This run uses the ASAP7 PDK with modified .lib files. The gates' delay, capacitance and power values were changed, so the results differ from those of the original ASAP7. The other PDK files (.lef, .gds, wire RC) are unchanged.

[src/rtl/lsu_port_arbiter_if.sv]
// Requester/response and LSU-side bundle for lsu_port_arbiter.
// slave = arbiter view, master = environment (requesters plus LSU) view.
interface lsu_port_arbiter_if #(
  parameter int AW = 12,
  parameter int DW = 32
);
  logic [1:0]      req_valid_i;
  logic [1:0]      req_ready_o;
  logic [2*AW-1:0] req_addr_i;
  logic [2*DW-1:0] req_wdata_i;
  logic [1:0]      req_we_i;
  logic [5:0]      req_dtype_i;
  logic [1:0]      rsp_valid_o;
  logic [1:0]      rsp_err_o;
  logic [DW-1:0]   rsp_data_o;
  logic [AW-1:0]   lsu_addr_o;
  logic [DW-1:0]   lsu_wdata_o;
  logic            lsu_we_o;
  logic [2:0]      lsu_dtype_o;
  logic [DW-1:0]   lsu_rdata_i;

  modport slave (
    input  req_valid_i, req_addr_i, req_wdata_i, req_we_i, req_dtype_i, lsu_rdata_i,
    output req_ready_o, rsp_valid_o, rsp_err_o, rsp_data_o,
    output lsu_addr_o, lsu_wdata_o, lsu_we_o, lsu_dtype_o
  );

  modport master (
    output req_valid_i, req_addr_i, req_wdata_i, req_we_i, req_dtype_i, lsu_rdata_i,
    input  req_ready_o, rsp_valid_o, rsp_err_o, rsp_data_o,
    input  lsu_addr_o, lsu_wdata_o, lsu_we_o, lsu_dtype_o
  );
endinterface

[src/rtl/lsu_port_arbiter.sv]
// Two-port arbiter in front of the single LSU port, with in-order response routing.
// Define ARB_ROUND_ROBIN_EN for round-robin arbitration; otherwise port 0 has fixed priority.
module lsu_port_arbiter #(
  parameter int DATA_WIDTH    = 32,
  parameter int ADDRESS_SPACE = 4096,
  parameter int RD_LATENCY    = 2
) (
  input logic               clk,
  input logic               reset_n,
  lsu_port_arbiter_if.slave bus
);
  localparam int AW = $clog2(ADDRESS_SPACE);
  localparam int DW = DATA_WIDTH;

  typedef enum logic [2:0] {
    DT_BYTE   = 3'd0,
    DT_HALF   = 3'd1,
    DT_WORD   = 3'd2,
    DT_BYTE_U = 3'd3,
    DT_HALF_U = 3'd4,
    DT_NOP    = 3'd7
  } dtype_e;

  typedef struct packed {
    logic valid;
    logic port;
    logic err;
    logic is_load;
  } track_t;

  logic grant_valid;
  logic grant_port;
  logic prefer_port;

`ifdef ARB_ROUND_ROBIN_EN
  logic rr_ptr;

  // NOTE: sequential state uses non-blocking assignments so every register samples pre-edge values.
  always_ff @(posedge clk) begin
    if (!reset_n)         rr_ptr <= 1'b0;
    else if (grant_valid) rr_ptr <= ~grant_port;
  end

  assign prefer_port = rr_ptr;
`else
  assign prefer_port = 1'b0;
`endif

  // NOTE: defaults first in every always_comb so no path leaves a signal unassigned (no latches).
  always_comb begin
    grant_valid = 1'b0;
    grant_port  = 1'b0;
    if (reset_n) begin
      case (bus.req_valid_i)
        2'b01:   begin grant_valid = 1'b1; grant_port = 1'b0;        end
        2'b10:   begin grant_valid = 1'b1; grant_port = 1'b1;        end
        2'b11:   begin grant_valid = 1'b1; grant_port = prefer_port; end
        default: ;
      endcase
    end
  end

  logic [AW-1:0] sel_addr;
  logic [DW-1:0] sel_wdata;
  logic          sel_we;
  logic [2:0]    sel_dtype;
  logic          sel_err;

  assign sel_addr  = grant_port ? bus.req_addr_i[AW+:AW]   : bus.req_addr_i[0+:AW];
  assign sel_wdata = grant_port ? bus.req_wdata_i[DW+:DW]  : bus.req_wdata_i[0+:DW];
  assign sel_we    = grant_port ? bus.req_we_i[1]          : bus.req_we_i[0];
  assign sel_dtype = grant_port ? bus.req_dtype_i[3+:3]    : bus.req_dtype_i[0+:3];

  always_comb begin
    sel_err = 1'b1;
    case (sel_dtype)
      DT_BYTE, DT_BYTE_U: sel_err = 1'b0;
      DT_HALF, DT_HALF_U: sel_err = sel_addr[0];
      DT_WORD:            sel_err = |sel_addr[1:0];
      default:            sel_err = 1'b1;
    endcase
  end

  // Rejected requests are still accepted but present a no-op to the LSU.
  assign bus.req_ready_o = grant_valid ? (2'b01 << grant_port) : 2'b00;
  assign bus.lsu_addr_o  = sel_addr;
  assign bus.lsu_wdata_o = sel_wdata;
  assign bus.lsu_we_o    = grant_valid & ~sel_err & sel_we;
  assign bus.lsu_dtype_o = (grant_valid && !sel_err) ? sel_dtype : DT_NOP;

  track_t stage_in;
  track_t tail;
  track_t pipe_q [RD_LATENCY];

  assign stage_in = '{valid:   grant_valid,
                      port:    grant_port,
                      err:     grant_valid & sel_err,
                      is_load: grant_valid & ~sel_we};

  // NOTE: unlike a data RAM, this tracking array must be reset, or stale entries would emit responses.
  always_ff @(posedge clk) begin
    if (!reset_n) begin
      pipe_q <= '{default: '0};
    end else begin
      pipe_q[0] <= stage_in;
      for (int i = 1; i < RD_LATENCY; i++) pipe_q[i] <= pipe_q[i-1];
    end
  end

  assign tail = pipe_q[RD_LATENCY-1];

  // Gating with reset_n keeps entries that are about to be dropped from pulsing during reset.
  assign bus.rsp_valid_o = (reset_n && tail.valid) ? (2'b01 << tail.port) : 2'b00;
  assign bus.rsp_err_o   = (reset_n && tail.valid && tail.err) ? (2'b01 << tail.port) : 2'b00;
  assign bus.rsp_data_o  = (reset_n && tail.valid && tail.is_load && !tail.err) ? bus.lsu_rdata_i : '0;
endmodule
[src/flat_wrapper.sv]
// flat-port wrapper written by rule: the top's interface ports become plain ports
module lsu_port_arbiter_flat 
#(
  parameter int DATA_WIDTH    = 32,
  parameter int ADDRESS_SPACE = 4096,
  parameter int RD_LATENCY    = 2
)
  (clk, reset_n, bus_req_valid_i, bus_req_addr_i, bus_req_wdata_i, bus_req_we_i, bus_req_dtype_i, bus_lsu_rdata_i, bus_req_ready_o, bus_rsp_valid_o, bus_rsp_err_o, bus_rsp_data_o, bus_lsu_addr_o, bus_lsu_wdata_o, bus_lsu_we_o, bus_lsu_dtype_o);
  lsu_port_arbiter_if bus_i ();
  input logic clk;
  input logic reset_n;
  input wire logic [$bits(bus_i.req_valid_i)-1:0] bus_req_valid_i;
  input wire logic [$bits(bus_i.req_addr_i)-1:0] bus_req_addr_i;
  input wire logic [$bits(bus_i.req_wdata_i)-1:0] bus_req_wdata_i;
  input wire logic [$bits(bus_i.req_we_i)-1:0] bus_req_we_i;
  input wire logic [$bits(bus_i.req_dtype_i)-1:0] bus_req_dtype_i;
  input wire logic [$bits(bus_i.lsu_rdata_i)-1:0] bus_lsu_rdata_i;
  output wire logic [$bits(bus_i.req_ready_o)-1:0] bus_req_ready_o;
  output wire logic [$bits(bus_i.rsp_valid_o)-1:0] bus_rsp_valid_o;
  output wire logic [$bits(bus_i.rsp_err_o)-1:0] bus_rsp_err_o;
  output wire logic [$bits(bus_i.rsp_data_o)-1:0] bus_rsp_data_o;
  output wire logic [$bits(bus_i.lsu_addr_o)-1:0] bus_lsu_addr_o;
  output wire logic [$bits(bus_i.lsu_wdata_o)-1:0] bus_lsu_wdata_o;
  output wire logic [$bits(bus_i.lsu_we_o)-1:0] bus_lsu_we_o;
  output wire logic [$bits(bus_i.lsu_dtype_o)-1:0] bus_lsu_dtype_o;
  assign bus_i.req_valid_i = bus_req_valid_i;
  assign bus_i.req_addr_i = bus_req_addr_i;
  assign bus_i.req_wdata_i = bus_req_wdata_i;
  assign bus_i.req_we_i = bus_req_we_i;
  assign bus_i.req_dtype_i = bus_req_dtype_i;
  assign bus_i.lsu_rdata_i = bus_lsu_rdata_i;
  assign bus_req_ready_o = bus_i.req_ready_o;
  assign bus_rsp_valid_o = bus_i.rsp_valid_o;
  assign bus_rsp_err_o = bus_i.rsp_err_o;
  assign bus_rsp_data_o = bus_i.rsp_data_o;
  assign bus_lsu_addr_o = bus_i.lsu_addr_o;
  assign bus_lsu_wdata_o = bus_i.lsu_wdata_o;
  assign bus_lsu_we_o = bus_i.lsu_we_o;
  assign bus_lsu_dtype_o = bus_i.lsu_dtype_o;
  lsu_port_arbiter #(.DATA_WIDTH(DATA_WIDTH), .ADDRESS_SPACE(ADDRESS_SPACE), .RD_LATENCY(RD_LATENCY)) u_core (.clk(clk), .reset_n(reset_n), .bus(bus_i));
endmodule
[config.mk]
export PLATFORM = asap7
export DESIGN_NAME = lsu_port_arbiter_flat
export DESIGN_NICKNAME = d
export VERILOG_FILES = /design/src/rtl/lsu_port_arbiter_if.sv /design/src/rtl/lsu_port_arbiter.sv /design/src/flat_wrapper.sv
export SDC_FILE = /design/constraint.sdc
export NUM_CORES = 1
export LEC_CHECK = 0
export BUFFER_PORTS_ARGS = -buffer_cell BUFx2_ASAP7_75t_R
export CAP_MARGIN = 15
export CORE_MARGIN = 1
export CORE_UTILIZATION = 30
export CORNER = WC
export DETAILED_ROUTE_END_ITERATION = 7
export GPL_ROUTABILITY_DRIVEN = 0
export GPL_TIMING_DRIVEN = 0
export PLACE_DENSITY = 0.77
export REMOVE_ABC_BUFFERS = 1
export SETUP_SLACK_MARGIN = 5.0
export SYNTH_ARGS = -nofsm -noshare
export SYNTH_HDL_FRONTEND = slang
export SYNTH_SLANG_ARGS = --single-unit
export TNS_END_PERCENT = 1
export WC_NLDM_LIB_FILES = /design/modified/asap7sc7p5t_AO_RVT_SS_nldm_211120.lib /design/modified/asap7sc7p5t_INVBUF_RVT_SS_nldm_220122.lib /design/modified/asap7sc7p5t_OA_RVT_SS_nldm_211120.lib /design/modified/asap7sc7p5t_SIMPLE_RVT_SS_nldm_211120.lib /design/modified/asap7sc7p5t_SEQ_RVT_SS_nldm_220123.lib
[constraint.sdc]
# times in ps, capacitances in fF
create_clock -name clk -period 710 [get_ports clk]
set_clock_uncertainty 5 [all_clocks]
set_input_delay 213 -clock clk [delete_from_list [all_inputs] [get_ports clk]]
set_output_delay 213 -clock clk [all_outputs]
set_load 2 [all_outputs]
[asap7_excerpts/config.mk]
# Excerpt of asap7/config.mk
# The design's config.mk overrides what is set with ?=.
export DONT_USE_CELLS          = *x1p*_ASAP7* *xp*_ASAP7*
export DONT_USE_CELLS          += SDF* ICG*
export IO_PLACER_H             ?= M4
export IO_PLACER_V             ?= M5
export PLACE_DENSITY ?= 0.60
export MIN_ROUTING_LAYER       ?= M2
export MIN_CLK_ROUTING_LAYER   ?= M4
export MAX_ROUTING_LAYER       ?= M7
[asap7_excerpts/tech.lef]
# Excerpt of asap7/lef/asap7_tech_1x_201209.lef
LAYER M1
  TYPE ROUTING ;
  DIRECTION VERTICAL ;
  PITCH 0.036 ;
  WIDTH 0.018 ;
END M1
LAYER M2
  TYPE ROUTING ;
  DIRECTION HORIZONTAL ;
  WIDTH 0.018 ;
  PITCH 0.045 0.036 ;
END M2
LAYER M3
  TYPE ROUTING ;
  DIRECTION VERTICAL ;
  PITCH 0.036 ;
  WIDTH 0.018 ;
END M3
LAYER M4
  TYPE ROUTING ;
  DIRECTION HORIZONTAL ;
  PITCH 0.048 ;
  WIDTH 0.024 ;
END M4
LAYER M5
  TYPE ROUTING ;
  DIRECTION VERTICAL ;
  PITCH 0.048 ;
  WIDTH 0.024 ;
END M5
LAYER M6
  TYPE ROUTING ;
  DIRECTION HORIZONTAL ;
  PITCH 0.064 ;
  WIDTH 0.032 ;
END M6
LAYER M7
  TYPE ROUTING ;
  DIRECTION VERTICAL ;
  PITCH 0.064 ;
  WIDTH 0.032 ;
  TYPE ROUTING ;
  DIRECTION VERTICAL ;
END M7
# Excerpt of asap7/lef/asap7sc7p5t_28_R_1x_220121a.lef
SITE asap7sc7p5t
  CLASS CORE ;
  SIZE 0.054 BY 0.270 ;
END asap7sc7p5t
[asap7_excerpts/setRC.tcl]
# Excerpt of asap7/setRC.tcl
# Resistance in kohm and capacitance in fF, per um of wire. Final timing uses extracted values instead.
set_layer_rc -layer M2 -resistance 4.62311E-02 -capacitance 1.84542E-01
set_layer_rc -layer M3 -resistance 3.63251E-02 -capacitance 1.53955E-01
set_layer_rc -layer M4 -resistance 2.03083E-02 -capacitance 1.89434E-01
set_layer_rc -layer M5 -resistance 1.93005E-02 -capacitance 1.71593E-01
set_layer_rc -layer M6 -resistance 1.18619E-02 -capacitance 1.76146E-01
set_layer_rc -layer M7 -resistance 1.25311E-02 -capacitance 1.47030E-01
set_wire_rc -signal -resistance 3.23151E-02 -capacitance 1.73323E-01
set_wire_rc -clock -resistance 5.13971E-02 -capacitance 1.44549E-01
[asap7_excerpts/modified/cells.lib]
/* modified .lib (not the original values) */
/* An excerpt, not the whole library; the values are the modified ones that the flow read. Cells:
   for some kinds of gate, the type with the most instances after synthesis. It also covers part of
   the worst setup path after layout. Some of that path's arcs have their delay table, with only the
   index points near the path's slews and loads. Of an arc's conditions, only those that set its
   delay on the path are kept. Further tables are examples, with their first few index points only.
   Units and nominal conditions, the same in each file, are given once. Other cells, attributes and
   tables are omitted. */
/* /design/modified/asap7sc7p5t_AO_RVT_SS_nldm_211120.lib (modified) */
library (asap7sc7p5t_AO_RVT_SS_nldm_211120) {
  delay_model : table_lookup;
  capacitive_load_unit (1,ff);
  leakage_power_unit : "1pW";
  time_unit : "1ps";
  voltage_unit : "1V";
  nom_voltage : 0.63;
  lu_table_template (delay_template_7x7_x1) {
    variable_1 : input_net_transition;
    variable_2 : total_output_net_capacitance;
  }
  power_lut_template (power_template_7x7_x1) {
    variable_1 : input_transition_time;
    variable_2 : total_output_net_capacitance;
  }
  cell (AO21x1_ASAP7_75t_R) {
    area : 0.08748;
    leakage_power () {
      value : 2760.34;
    }
    pin (Y) {
      direction : output;
      function : "(A1 * A2) + (B)";
      max_capacitance : 46.08;
      timing () {
        related_pin : "B";
        timing_sense : positive_unate;
        timing_type : combinational;
        when : "(!A1 * A2)";
        cell_fall (delay_template_7x7_x1) {
          index_1 ("5, 10, 20, 40");
          index_2 ("0.72, 1.44");
          values ( \
            "28.7904, 33.0541", \
            "29.952, 34.2039", \
            "32.1086, 36.3711", \
            "36.4388, 40.7035" \
          );
        }
      }
      internal_power () {
        related_pin : "B";
        when : "(!A1 * !A2)";
        rise_power (power_template_7x7_x1) {
          index_1 ("5, 10");
          index_2 ("0.72, 1.44, 2.88");
          values ( \
            "0.11064, 0.11427, 0.117044", \
            "0.107435, 0.111205, 0.114241" \
          );
        }
      }
    }
    pin (A1) {
      direction : input;
      capacitance : 0.535086;
    }
    pin (A2) {
      direction : input;
      capacitance : 0.549382;
    }
    pin (B) {
      direction : input;
      capacitance : 0.550307;
    }
  }
}
/* /design/modified/asap7sc7p5t_INVBUF_RVT_SS_nldm_220122.lib (modified) */
library (asap7sc7p5t_INVBUF_RVT_SS_nldm_211120) {
  lu_table_template (delay_template_7x7_x1) {
    variable_1 : input_net_transition;
    variable_2 : total_output_net_capacitance;
  }
  cell (BUFx12f_ASAP7_75t_R) {
    area : 0.26244;
    pin (Y) {
      direction : output;
      function : "A";
      max_capacitance : 368.64;
      timing () {
        related_pin : "A";
        timing_sense : positive_unate;
        timing_type : combinational;
        cell_fall (delay_template_7x7_x1) {
          index_1 ("5, 10");
          index_2 ("5.76, 11.52, 23.04");
          values ( \
            "28.6671, 32.8914, 39.8899", \
            "30.8533, 35.0525, 42.1519" \
          );
        }
      }
    }
    pin (A) {
      direction : input;
      capacitance : 1.71887;
    }
  }
  cell (BUFx2_ASAP7_75t_R) {
    area : 0.0729;
    leakage_power () {
      value : 2545.97;
    }
    pin (Y) {
      direction : output;
      function : "A";
      max_capacitance : 92.16;
    }
    pin (A) {
      direction : input;
      capacitance : 0.400135;
    }
  }
  cell (INVx1_ASAP7_75t_R) {
    area : 0.04374;
    leakage_power () {
      value : 813.232;
    }
    pin (Y) {
      direction : output;
      function : "!A";
      max_capacitance : 46.08;
    }
    pin (A) {
      direction : input;
      capacitance : 0.706095;
    }
  }
  cell (INVx6_ASAP7_75t_R) {
    area : 0.11664;
    pin (Y) {
      direction : output;
      function : "!A";
      max_capacitance : 368.64;
      timing () {
        related_pin : "A";
        timing_sense : negative_unate;
        timing_type : combinational;
        cell_fall (delay_template_7x7_x1) {
          index_1 ("20, 40");
          index_2 ("5.76, 11.52");
          values ( \
            "17.941, 24.1522", \
            "24.3381, 32.8221" \
          );
        }
      }
    }
    pin (A) {
      direction : input;
      capacitance : 3.94293;
    }
  }
}
/* /design/modified/asap7sc7p5t_OA_RVT_SS_nldm_211120.lib (modified) */
library (asap7sc7p5t_OA_RVT_SS_nldm_211120) {
  lu_table_template (delay_template_7x7_x1) {
    variable_1 : input_net_transition;
    variable_2 : total_output_net_capacitance;
  }
  cell (OAI21x1_ASAP7_75t_R) {
    area : 0.11664;
    leakage_power () {
      value : 3360.21;
    }
    pin (Y) {
      direction : output;
      function : "(!A1 * !A2) + (!B)";
      max_capacitance : 46.08;
      timing () {
        related_pin : "A1";
        timing_sense : negative_unate;
        timing_type : combinational;
        cell_rise (delay_template_7x7_x1) {
          index_1 ("5, 10");
          index_2 ("0.72, 1.44, 2.88");
          values ( \
            "13.9031, 18.2052, 26.6773", \
            "15.2011, 19.4827, 28.0157" \
          );
        }
      }
    }
    pin (A1) {
      direction : input;
      capacitance : 0.997393;
    }
    pin (A2) {
      direction : input;
      capacitance : 0.848136;
    }
    pin (B) {
      direction : input;
      capacitance : 1.13253;
    }
  }
}
/* /design/modified/asap7sc7p5t_SIMPLE_RVT_SS_nldm_211120.lib (modified) */
library (asap7sc7p5t_SIMPLE_RVT_SS_nldm_211120) {
  lu_table_template (delay_template_7x7_x1) {
    variable_1 : input_net_transition;
    variable_2 : total_output_net_capacitance;
  }
  power_lut_template (power_template_7x7_x1) {
    variable_1 : input_transition_time;
    variable_2 : total_output_net_capacitance;
  }
  cell (AND2x2_ASAP7_75t_R) {
    area : 0.08748;
    leakage_power () {
      value : 3636.12;
    }
    pin (Y) {
      direction : output;
      function : "(A * B)";
      max_capacitance : 92.16;
      timing () {
        related_pin : "B";
        timing_sense : positive_unate;
        timing_type : combinational;
        cell_fall (delay_template_7x7_x1) {
          index_1 ("20, 40");
          index_2 ("1.44, 2.88");
          values ( \
            "33.0344, 37.6412", \
            "40.0916, 44.614" \
          );
        }
      }
      internal_power () {
        related_pin : "B";
        rise_power (power_template_7x7_x1) {
          index_1 ("5, 10, 20");
          index_2 ("1.44, 2.88, 5.76");
          values ( \
            "0.180502, 0.188367, 0.195352", \
            "0.178295, 0.185639, 0.192815", \
            "0.173679, 0.18048, 0.187256" \
          );
        }
      }
    }
    pin (A) {
      direction : input;
      capacitance : 0.496721;
    }
    pin (B) {
      direction : input;
      capacitance : 0.544331;
    }
  }
  cell (MAJx2_ASAP7_75t_R) {
    area : 0.13122;
    leakage_power () {
      value : 4708.64;
    }
    pin (Y) {
      direction : output;
      function : "(A * B) + (A * C) + (B * C)";
      max_capacitance : 92.16;
      timing () {
        related_pin : "A";
        timing_sense : positive_unate;
        timing_type : combinational;
        cell_rise (delay_template_7x7_x1) {
          index_1 ("5, 10");
          index_2 ("1.44, 2.88, 5.76");
          values ( \
            "25.6851, 30.4556, 38.7167", \
            "26.9207, 31.6779, 39.949" \
          );
        }
      }
    }
    pin (A) {
      direction : input;
      capacitance : 0.472498;
    }
    pin (B) {
      direction : input;
      capacitance : 0.889296;
    }
    pin (C) {
      direction : input;
      capacitance : 0.750228;
    }
  }
  cell (NAND2x1_ASAP7_75t_R) {
    area : 0.08748;
    leakage_power () {
      value : 1580.85;
    }
    pin (Y) {
      direction : output;
      function : "(!A) + (!B)";
      max_capacitance : 46.08;
    }
    pin (A) {
      direction : input;
      capacitance : 0.739919;
    }
    pin (B) {
      direction : input;
      capacitance : 0.739555;
    }
  }
  cell (NAND2x2_ASAP7_75t_R) {
    area : 0.1458;
    pin (Y) {
      direction : output;
      function : "(!A) + (!B)";
      max_capacitance : 92.16;
      timing () {
        related_pin : "A";
        timing_sense : negative_unate;
        timing_type : combinational;
        cell_rise (delay_template_7x7_x1) {
          index_1 ("10, 20, 40");
          index_2 ("1.44, 2.88");
          values ( \
            "23.5369, 30.4032", \
            "28.6232, 35.4196", \
            "38.2132, 46.0497" \
          );
        }
      }
    }
    pin (A) {
      direction : input;
      capacitance : 1.43298;
    }
    pin (B) {
      direction : input;
      capacitance : 1.52876;
    }
  }
  cell (NOR2x1_ASAP7_75t_R) {
    area : 0.08748;
    leakage_power () {
      value : 2109.95;
    }
    pin (Y) {
      direction : output;
      function : "(!A * !B)";
      max_capacitance : 46.08;
      timing () {
        related_pin : "A";
        timing_sense : negative_unate;
        timing_type : combinational;
        cell_rise (delay_template_7x7_x1) {
          index_1 ("5, 10, 20");
          index_2 ("0.72, 1.44, 2.88");
          values ( \
            "11.0163, 14.6899, 21.9569", \
            "12.3057, 16.0065, 23.3033", \
            "14.5377, 18.2662, 25.6075" \
          );
        }
      }
    }
    pin (A) {
      direction : input;
      capacitance : 0.742762;
    }
    pin (B) {
      direction : input;
      capacitance : 0.754967;
    }
  }
  cell (OR2x6_ASAP7_75t_R) {
    area : 0.17496;
    leakage_power () {
      value : 6137.94;
    }
    pin (Y) {
      direction : output;
      function : "(A) + (B)";
      max_capacitance : 184.32;
      timing () {
        related_pin : "B";
        timing_sense : positive_unate;
        timing_type : combinational;
        cell_rise (delay_template_7x7_x1) {
          index_1 ("20, 40");
          index_2 ("5.76, 11.52, 23.04");
          values ( \
            "41.4491, 49.3466, 63.7188", \
            "49.4354, 57.2447, 71.5473" \
          );
        }
      }
    }
    pin (A) {
      direction : input;
      capacitance : 1.03481;
    }
    pin (B) {
      direction : input;
      capacitance : 1.01921;
    }
  }
}
/* /design/modified/asap7sc7p5t_SEQ_RVT_SS_nldm_220123.lib (modified) */
library (asap7sc7p5t_SEQ_RVT_SS_nldm_220123) {
  lu_table_template (delay_template_7x7) {
    variable_1 : input_net_transition;
    variable_2 : total_output_net_capacitance;
  }
  power_lut_template (passive_power_template_7x1) {
    variable_1 : input_transition_time;
  }
  cell (DFFHQNx1_ASAP7_75t_R) {
    area : 0.2916;
    leakage_power () {
      value : 3935.3;
    }
    pin (QN) {
      direction : output;
      function : "IQN";
      max_capacitance : 46.08;
      timing () {
        related_pin : "CLK";
        timing_sense : non_unate;
        timing_type : rising_edge;
        cell_rise (delay_template_7x7) {
          index_1 ("5, 10, 20");
          index_2 ("0.72, 1.44, 2.88");
          values ( \
            "59.9373, 66.5852, 77.4707", \
            "61.5094, 68.1528, 79.0434", \
            "64.7112, 71.3503, 82.2368" \
          );
        }
      }
    }
    pin (CLK) {
      direction : input;
      capacitance : 0.455571;
      internal_power () {
        when : "(!D * !QN)";
        fall_power (passive_power_template_7x1) {
          index_1 ("5, 10, 20");
          values ( \
            "0.663414, 0.660323, 0.6543" \
          );
        }
      }
    }
    pin (D) {
      direction : input;
      capacitance : 0.535221;
    }
    ff (IQN,IQNN) {
      clocked_on : "CLK";
      next_state : "!D";
    }
  }
}
# results with the modified .lib
# Word-level counts from Yosys, hierarchy flattened
# Index checks and enable logic that the tools add are counted.
# totals
register_bits,8
latch_bits,0
ramBits,0
mem_bits_ro,0
out_inout_bits,86
wordCells,49
mem_count,0
# classes
add_sub_neg,0
multipliers,0
div_mod_pow,0
order_cmp,0
eq_ne,7
n_shift,2
n_mux,14
bitwise_logic,6
n_reduce_logical,12
# ops
cell,count
$mux W32,2
$mux W12,1
$eq A3 B2 Y1 const B,2
$mux W2,3
$mux W3,2
$reduce_or A2 Y1,3
$logic_and A1 B1 Y1,5
$mux W1,5
$and A1 B1 Y1,4
$eq A2 B2 Y1 const B,2
$shl A1 B1 Y2 const A,2
$eq A3 B1 Y1 const B,1
$eq A3 B3 Y1 const B,1
$logic_not A3 Y1,1
$pmux W1 S3,1
$reduce_or A3 Y1,1
$eq A2 B1 Y1 const B,1
$logic_not A1 Y1,2
$not A1 Y1,2

# Logic depth before layout (Yosys ltp)
# depth
word_depth,10
depth_mapped,8

# Worst setup path after synthesis
# No wires, ideal clock.
# synth_path
kind,input port to output port
from,input reset_n
to,output bus_lsu_we_o
t_arrival_ps,482.6
t_required_ps,492.0
setup_slack_ps,9.4
path_stages,8
path_buffers,2
path_cell_list,BUFx12f NAND2x2 OR2x6 INVx4 BUFx12f AO21x1 NOR3x1 OA21x2
# synth_via
elab_chain_cells,8
word_cells_on_any_way,17
cone_classes,4 x eq/ne; 6 x mux; 3 x bitwise; 4 x reduce/logical
# synth_rtl
element,line_no,rtl
from (decl),flat_wrapper.sv:11,input logic reset_n;
$mux W1,lsu_port_arbiter.sv:53,if (reset_n) begin
$mux W3,lsu_port_arbiter.sv:72,assign sel_dtype = grant_port ? bus.req_dtype_i[3+:3] : bus.req_dtype_i[0+:3];
$eq A3 B1 Y1 (tied with other cells),lsu_port_arbiter.sv:76,case (sel_dtype)
$reduce_or A2 Y1,lsu_port_arbiter.sv:76,
$pmux W1 S3,lsu_port_arbiter.sv:76,
$not A1 Y1,lsu_port_arbiter.sv:88,assign bus.lsu_we_o = grant_valid & ~sel_err & sel_we;
$and A1 B1 Y1,lsu_port_arbiter.sv:88,
$and A1 B1 Y1 *,lsu_port_arbiter.sv:88,
to (decl),flat_wrapper.sv:24,output wire logic [$bits(bus_i.lsu_we_o)-1:0] bus_lsu_we_o;
# Every way passes the cells marked *; elsewhere a longest branch is shown, timed or not.

# Worst setup path in the final report
# layout_path
from,input reset_n
to,output bus_lsu_wdata_o[9]
# layout_via
elab_chain_cells,2
# layout_rtl
element,line_no,rtl
$mux W1,lsu_port_arbiter.sv:53,
$mux W32,lsu_port_arbiter.sv:70,assign sel_wdata = grant_port ? bus.req_wdata_i[DW+:DW] : bus.req_wdata_i[0+:DW];
to (decl),flat_wrapper.sv:23,output wire logic [$bits(bus_i.lsu_wdata_o)-1:0] bus_lsu_wdata_o;
# No other way between the ends.

# Cells and area after synthesis, for the excerpt's cell types
# synth_cell_usage
cell,count,total_area_um2
AND2x2,80,6.998
AO21x1,48,4.199
BUFx2,10,0.729
INVx1,9,0.394
DFFHQNx1,8,2.333
NOR2x1,7,0.612
BUFx12f,3,0.787
OAI21x1,3,0.350
MAJx2,2,0.262
NAND2x1,2,0.175
OR2x6,1,0.175
NAND2x2,1,0.146
types not in the excerpt (12),21,2.187
total,195,19.348

# Cell delays on the worst setup path of the routed design
# Loads are pin plus wire capacitance. Wire resistance can move a delay away from a plain table lookup.
# layout_launch
kind,input port to output port
input_arrival_ps,213.0
# layout_path_arcs
cell,pins,edge_in_out,input_wire_delay_ps,in_slew_ps,output_load_fF,cell_delay_ps,t_out_ps
BUFx12f,A to Y,fall to fall,0.1,0.4,4.49,25.6,238.7
NAND2x2,A to Y,fall to rise,0.6,14.1,1.99,28.2,267.5
OR2x6,B to Y,rise to rise,0.1,34.7,13.61,56.8,324.5
BUFx12f,A to Y,rise to rise,1.8,47.0,13.40,47.2,373.5
INVx6,A to Y,rise to fall,2.0,30.9,9.62,25.8,401.2
AND2x2,B to Y,fall to fall,1.8,31.6,0.61,34.5,437.6
AO21x1,B to Y,fall to fall,0.0,11.1,0.57,29.3,466.9
BUFx2,A to Y,fall to fall,0.1,13.8,2.40,40.8,507.7
# layout_path_end
t_arrival_ps,508.1
t_required_ps,492.0
setup_slack_ps,-16.1

# results with the modified .lib
==> flow_metrics.env <==
export IMPL_dr_max_layer_used="M5"
export IMPL_cp_data_required_time_ps=492
export IMPL_synth_area_um2=19.3
export IMPL_clkTransAtPathRegs_ps=28
export IMPL_placementRows=29
export IMPL_syn_inst=195
export IMPL_synth_seq_area_share_pct=12.1
export IMPL_start_util_pct=30.9
export IMPL_endpoint_kind="output pin"
export IMPL_layout_common_cells="BUFx2 (196), AND2x2 (80), AO21x1 (48)"
export IMPL_dr_wl_m3_um=318
export IMPL_cp_max_fo=12
export IMPL_status="complete, but fails checks"
export IMPL_yosys_warnings=1
export IMPL_postCtsHoldBufs=0
export IMPL_setup_viol=35
export IMPL_drc=0
export IMPL_final_nets=543
export IMPL_regMostFlops="u_core.pipe_q"
export IMPL_dpl_instance_area_um2=34.9
export IMPL_setup_worst_path_class="input pin to output pin"
export IMPL_grt_first_pass_wirelength_mm=1.26
export IMPL_synth_seq_cells=8
export IMPL_ios=218
export IMPL_powerDensity_nw_per_um2=1830
export IMPL_root_buffer="BUFx2"
export IMPL_slew_headroom_pct=52.5
export IMPL_cts_sinks=8
export IMPL_grt_pass1_vias=2705
export IMPL_wl_m2_um=226
export IMPL_final_hold_viol_count=0
export IMPL_slew_viol_final=0
export IMPL_postSynthAreaPerCell_um2=0.0992
export IMPL_fin_crit_sh_pct=102
export IMPL_wl_um=857
export IMPL_die_h_um=10.0
export IMPL_portBuffers=217
export IMPL_htree_num_levels=1
export IMPL_dieWidth_um=10.0
export IMPL_p_leak_nw=906
export IMPL_cts_buffer_depth=2
export IMPL_insertion_delay_ps=64
export IMPL_grt_start_max_net_pins=33
export IMPL_routed_via_density=5.56
export IMPL_core_area_um2=62.6
export IMPL_avgRoutedWirePerCell_um=1.84
export IMPL_crit_path_start_kind="input pin"
export IMPL_tritoncts_num_buffers=3
export IMPL_area_growth_pct=96.5
export IMPL_violations="negative setup slack"
export IMPL_drt_iter0_drc=66
export IMPL_final_antenna_net_count=0
export IMPL_min_period_ps=726
export IMPL_holdCritPathClass="flip-flop to flip-flop"
export IMPL_grt_usage_pct=9.81
export IMPL_final_common_cell="BUFx2"
export IMPL_final_cell_area_um2=38.0
export IMPL_worst_slew_pin_slew_ps=152
export IMPL_cpPeakStageDelay_ps=57
export IMPL_hpwl_um=717
export IMPL_timing_critical_path_mode_cell="BUFx12f"
export IMPL_path_cells="BUFx12f > NAND2x2 > OR2x6 > BUFx12f > INVx6 > AND2x2 > AO21x1 > BUFx2"
export IMPL_final_layout_size_suffix_gt1_share_pct=79.2
export IMPL_power_uw=69.6
export IMPL_die_area_um2=101
export IMPL_vias=2597
export IMPL_critPathSlowestCell="OR2x6"
export IMPL_cap_violations=0
export IMPL_vdd_drop_max_mv=0.474
export IMPL_cts_tree="built"
export IMPL_arrival_ps=508
export IMPL_drtPass1Iterations=3
export IMPL_rsz0062_at_grt="yes"
export IMPL_largest_register_ff_count=8
export IMPL_top_regs="u_core.pipe_q x8"
export IMPL_fmax_ghz=1.38
export IMPL_route_m4_wl_um=235
export IMPL_antenna_cells=0
export IMPL_grt_overflow=0
export IMPL_worst_slack_ps=-16.1
export IMPL_ys_types=24
logic make-up after synthesis:
kind of cell,count (synthesis),synth area share (%)
buffers and inverters,28,13.0
adder cells (fa/ha/maj),2,1.36
AO/OA/AOI/OAI,57,26.9
flip-flops,8,12.1
AND/OR/NAND/NOR,100,46.6
timing repair:
item,CTS,global route
hold endpoints to repair,0,0
setup buffers,5,1
gates cloned,4,1
endpoints found under the setup margin,81,41
gates resized for setup,22,33
pin swaps,2,27
final timing paths:
path                                             startpoint                     endpoint  slack, ps  depth (start not counted)
worst min-delay path            u_core.pipe_q[6]$_SDFF_PN0_  u_core.pipe_q[2]$_SDFF_PN0_         53                          1
worst max register to register  u_core.pipe_q[7]$_SDFF_PN0_  u_core.pipe_q[3]$_SDFF_PN0_        607                          1
worst max-delay path                                reset_n           bus_lsu_wdata_o[9]        -16                          8
worst min register to register  u_core.pipe_q[6]$_SDFF_PN0_  u_core.pipe_q[2]$_SDFF_PN0_         53                          1
critical path: cells and delay by family:
family / cells / cell delay (ps)
buf+inv: 4 / 139
compound gates: 1 / 29
simple gates: 3 / 120
stage by stage:
| step | worst slack (ps) | util [%] | hold slack [ps] | cells | TNS, ps |
|---|---|---|---|---|---|
| floorplan | -57.3 | - | 52.7 | 178 | -288 |
| finish | -16.1 | 60.8 | 53.0 | 467 | -223 |
| detailed placement | -204 | 55.7 | 53.2 | 453 | -9749 |
| global placement | -202 | 55.7 | 52.7 | 453 | -9529 |
| CTS | -30.2 | 58.7 | 53.2 | 465 | -832 |
| global route | -23.0 | 60.8 | 55.5 | 467 | -492 |
power breakdown:
group          switching [mW]  total [mW]  leakage [nW]  internal (mW)
combinational          0.0136      0.0446           875         0.0302
sequential           0.000207      0.0166          27.6         0.0163
clock                 0.00311     0.00839          3.82        0.00527
cell usage after synthesis (all sizes together):
master | count | area (um2)
NAND2 | 3 | 0.321
OA211 | 1 | 0.117
AO21 | 48 | 4.20
OR2 | 1 | 0.175
AND2 | 80 | 7.00
AOI21 | 2 | 0.233
DFFHQN | 8 | 2.33
OA21 | 3 | 0.306
NOR3 | 1 | 0.160
AND4 | 3 | 0.306
OAI21 | 3 | 0.350
NOR2 | 7 | 0.612
INV | 11 | 0.539
AND3 | 3 | 0.262
MAJ | 2 | 0.262
OR3 | 1 | 0.0875
OR4 | 1 | 0.102
BUF | 17 | 1.98
area by class of cell:
cell class | instances | area (um2)
Sequential cell | 8 | 2.33
Fill cell | 364 | 24.6
Tap cell | 58 | 1.69
Timing Repair Buffer | 223 | 17.8
Inverter | 11 | 0.671
Multi-Input combinational cell | 161 | 14.9
Timing Repair inverter | 3 | 0.423
Clock buffer | 3 | 0.219
layer usage:
| layer | vias up | global-route usage (%) |
|---|---|---|
| M1 | 1059 | - |
| M2 | 1173 | 15.2 |
| M3 | 293 | 17.7 |
| M4 | 72 | 11.4 |
| M5 | 0 | 4.51 |
| M6 | 0 | 0 |
| M7 | - | 0 |
Power figures use the tool's default switching activity.
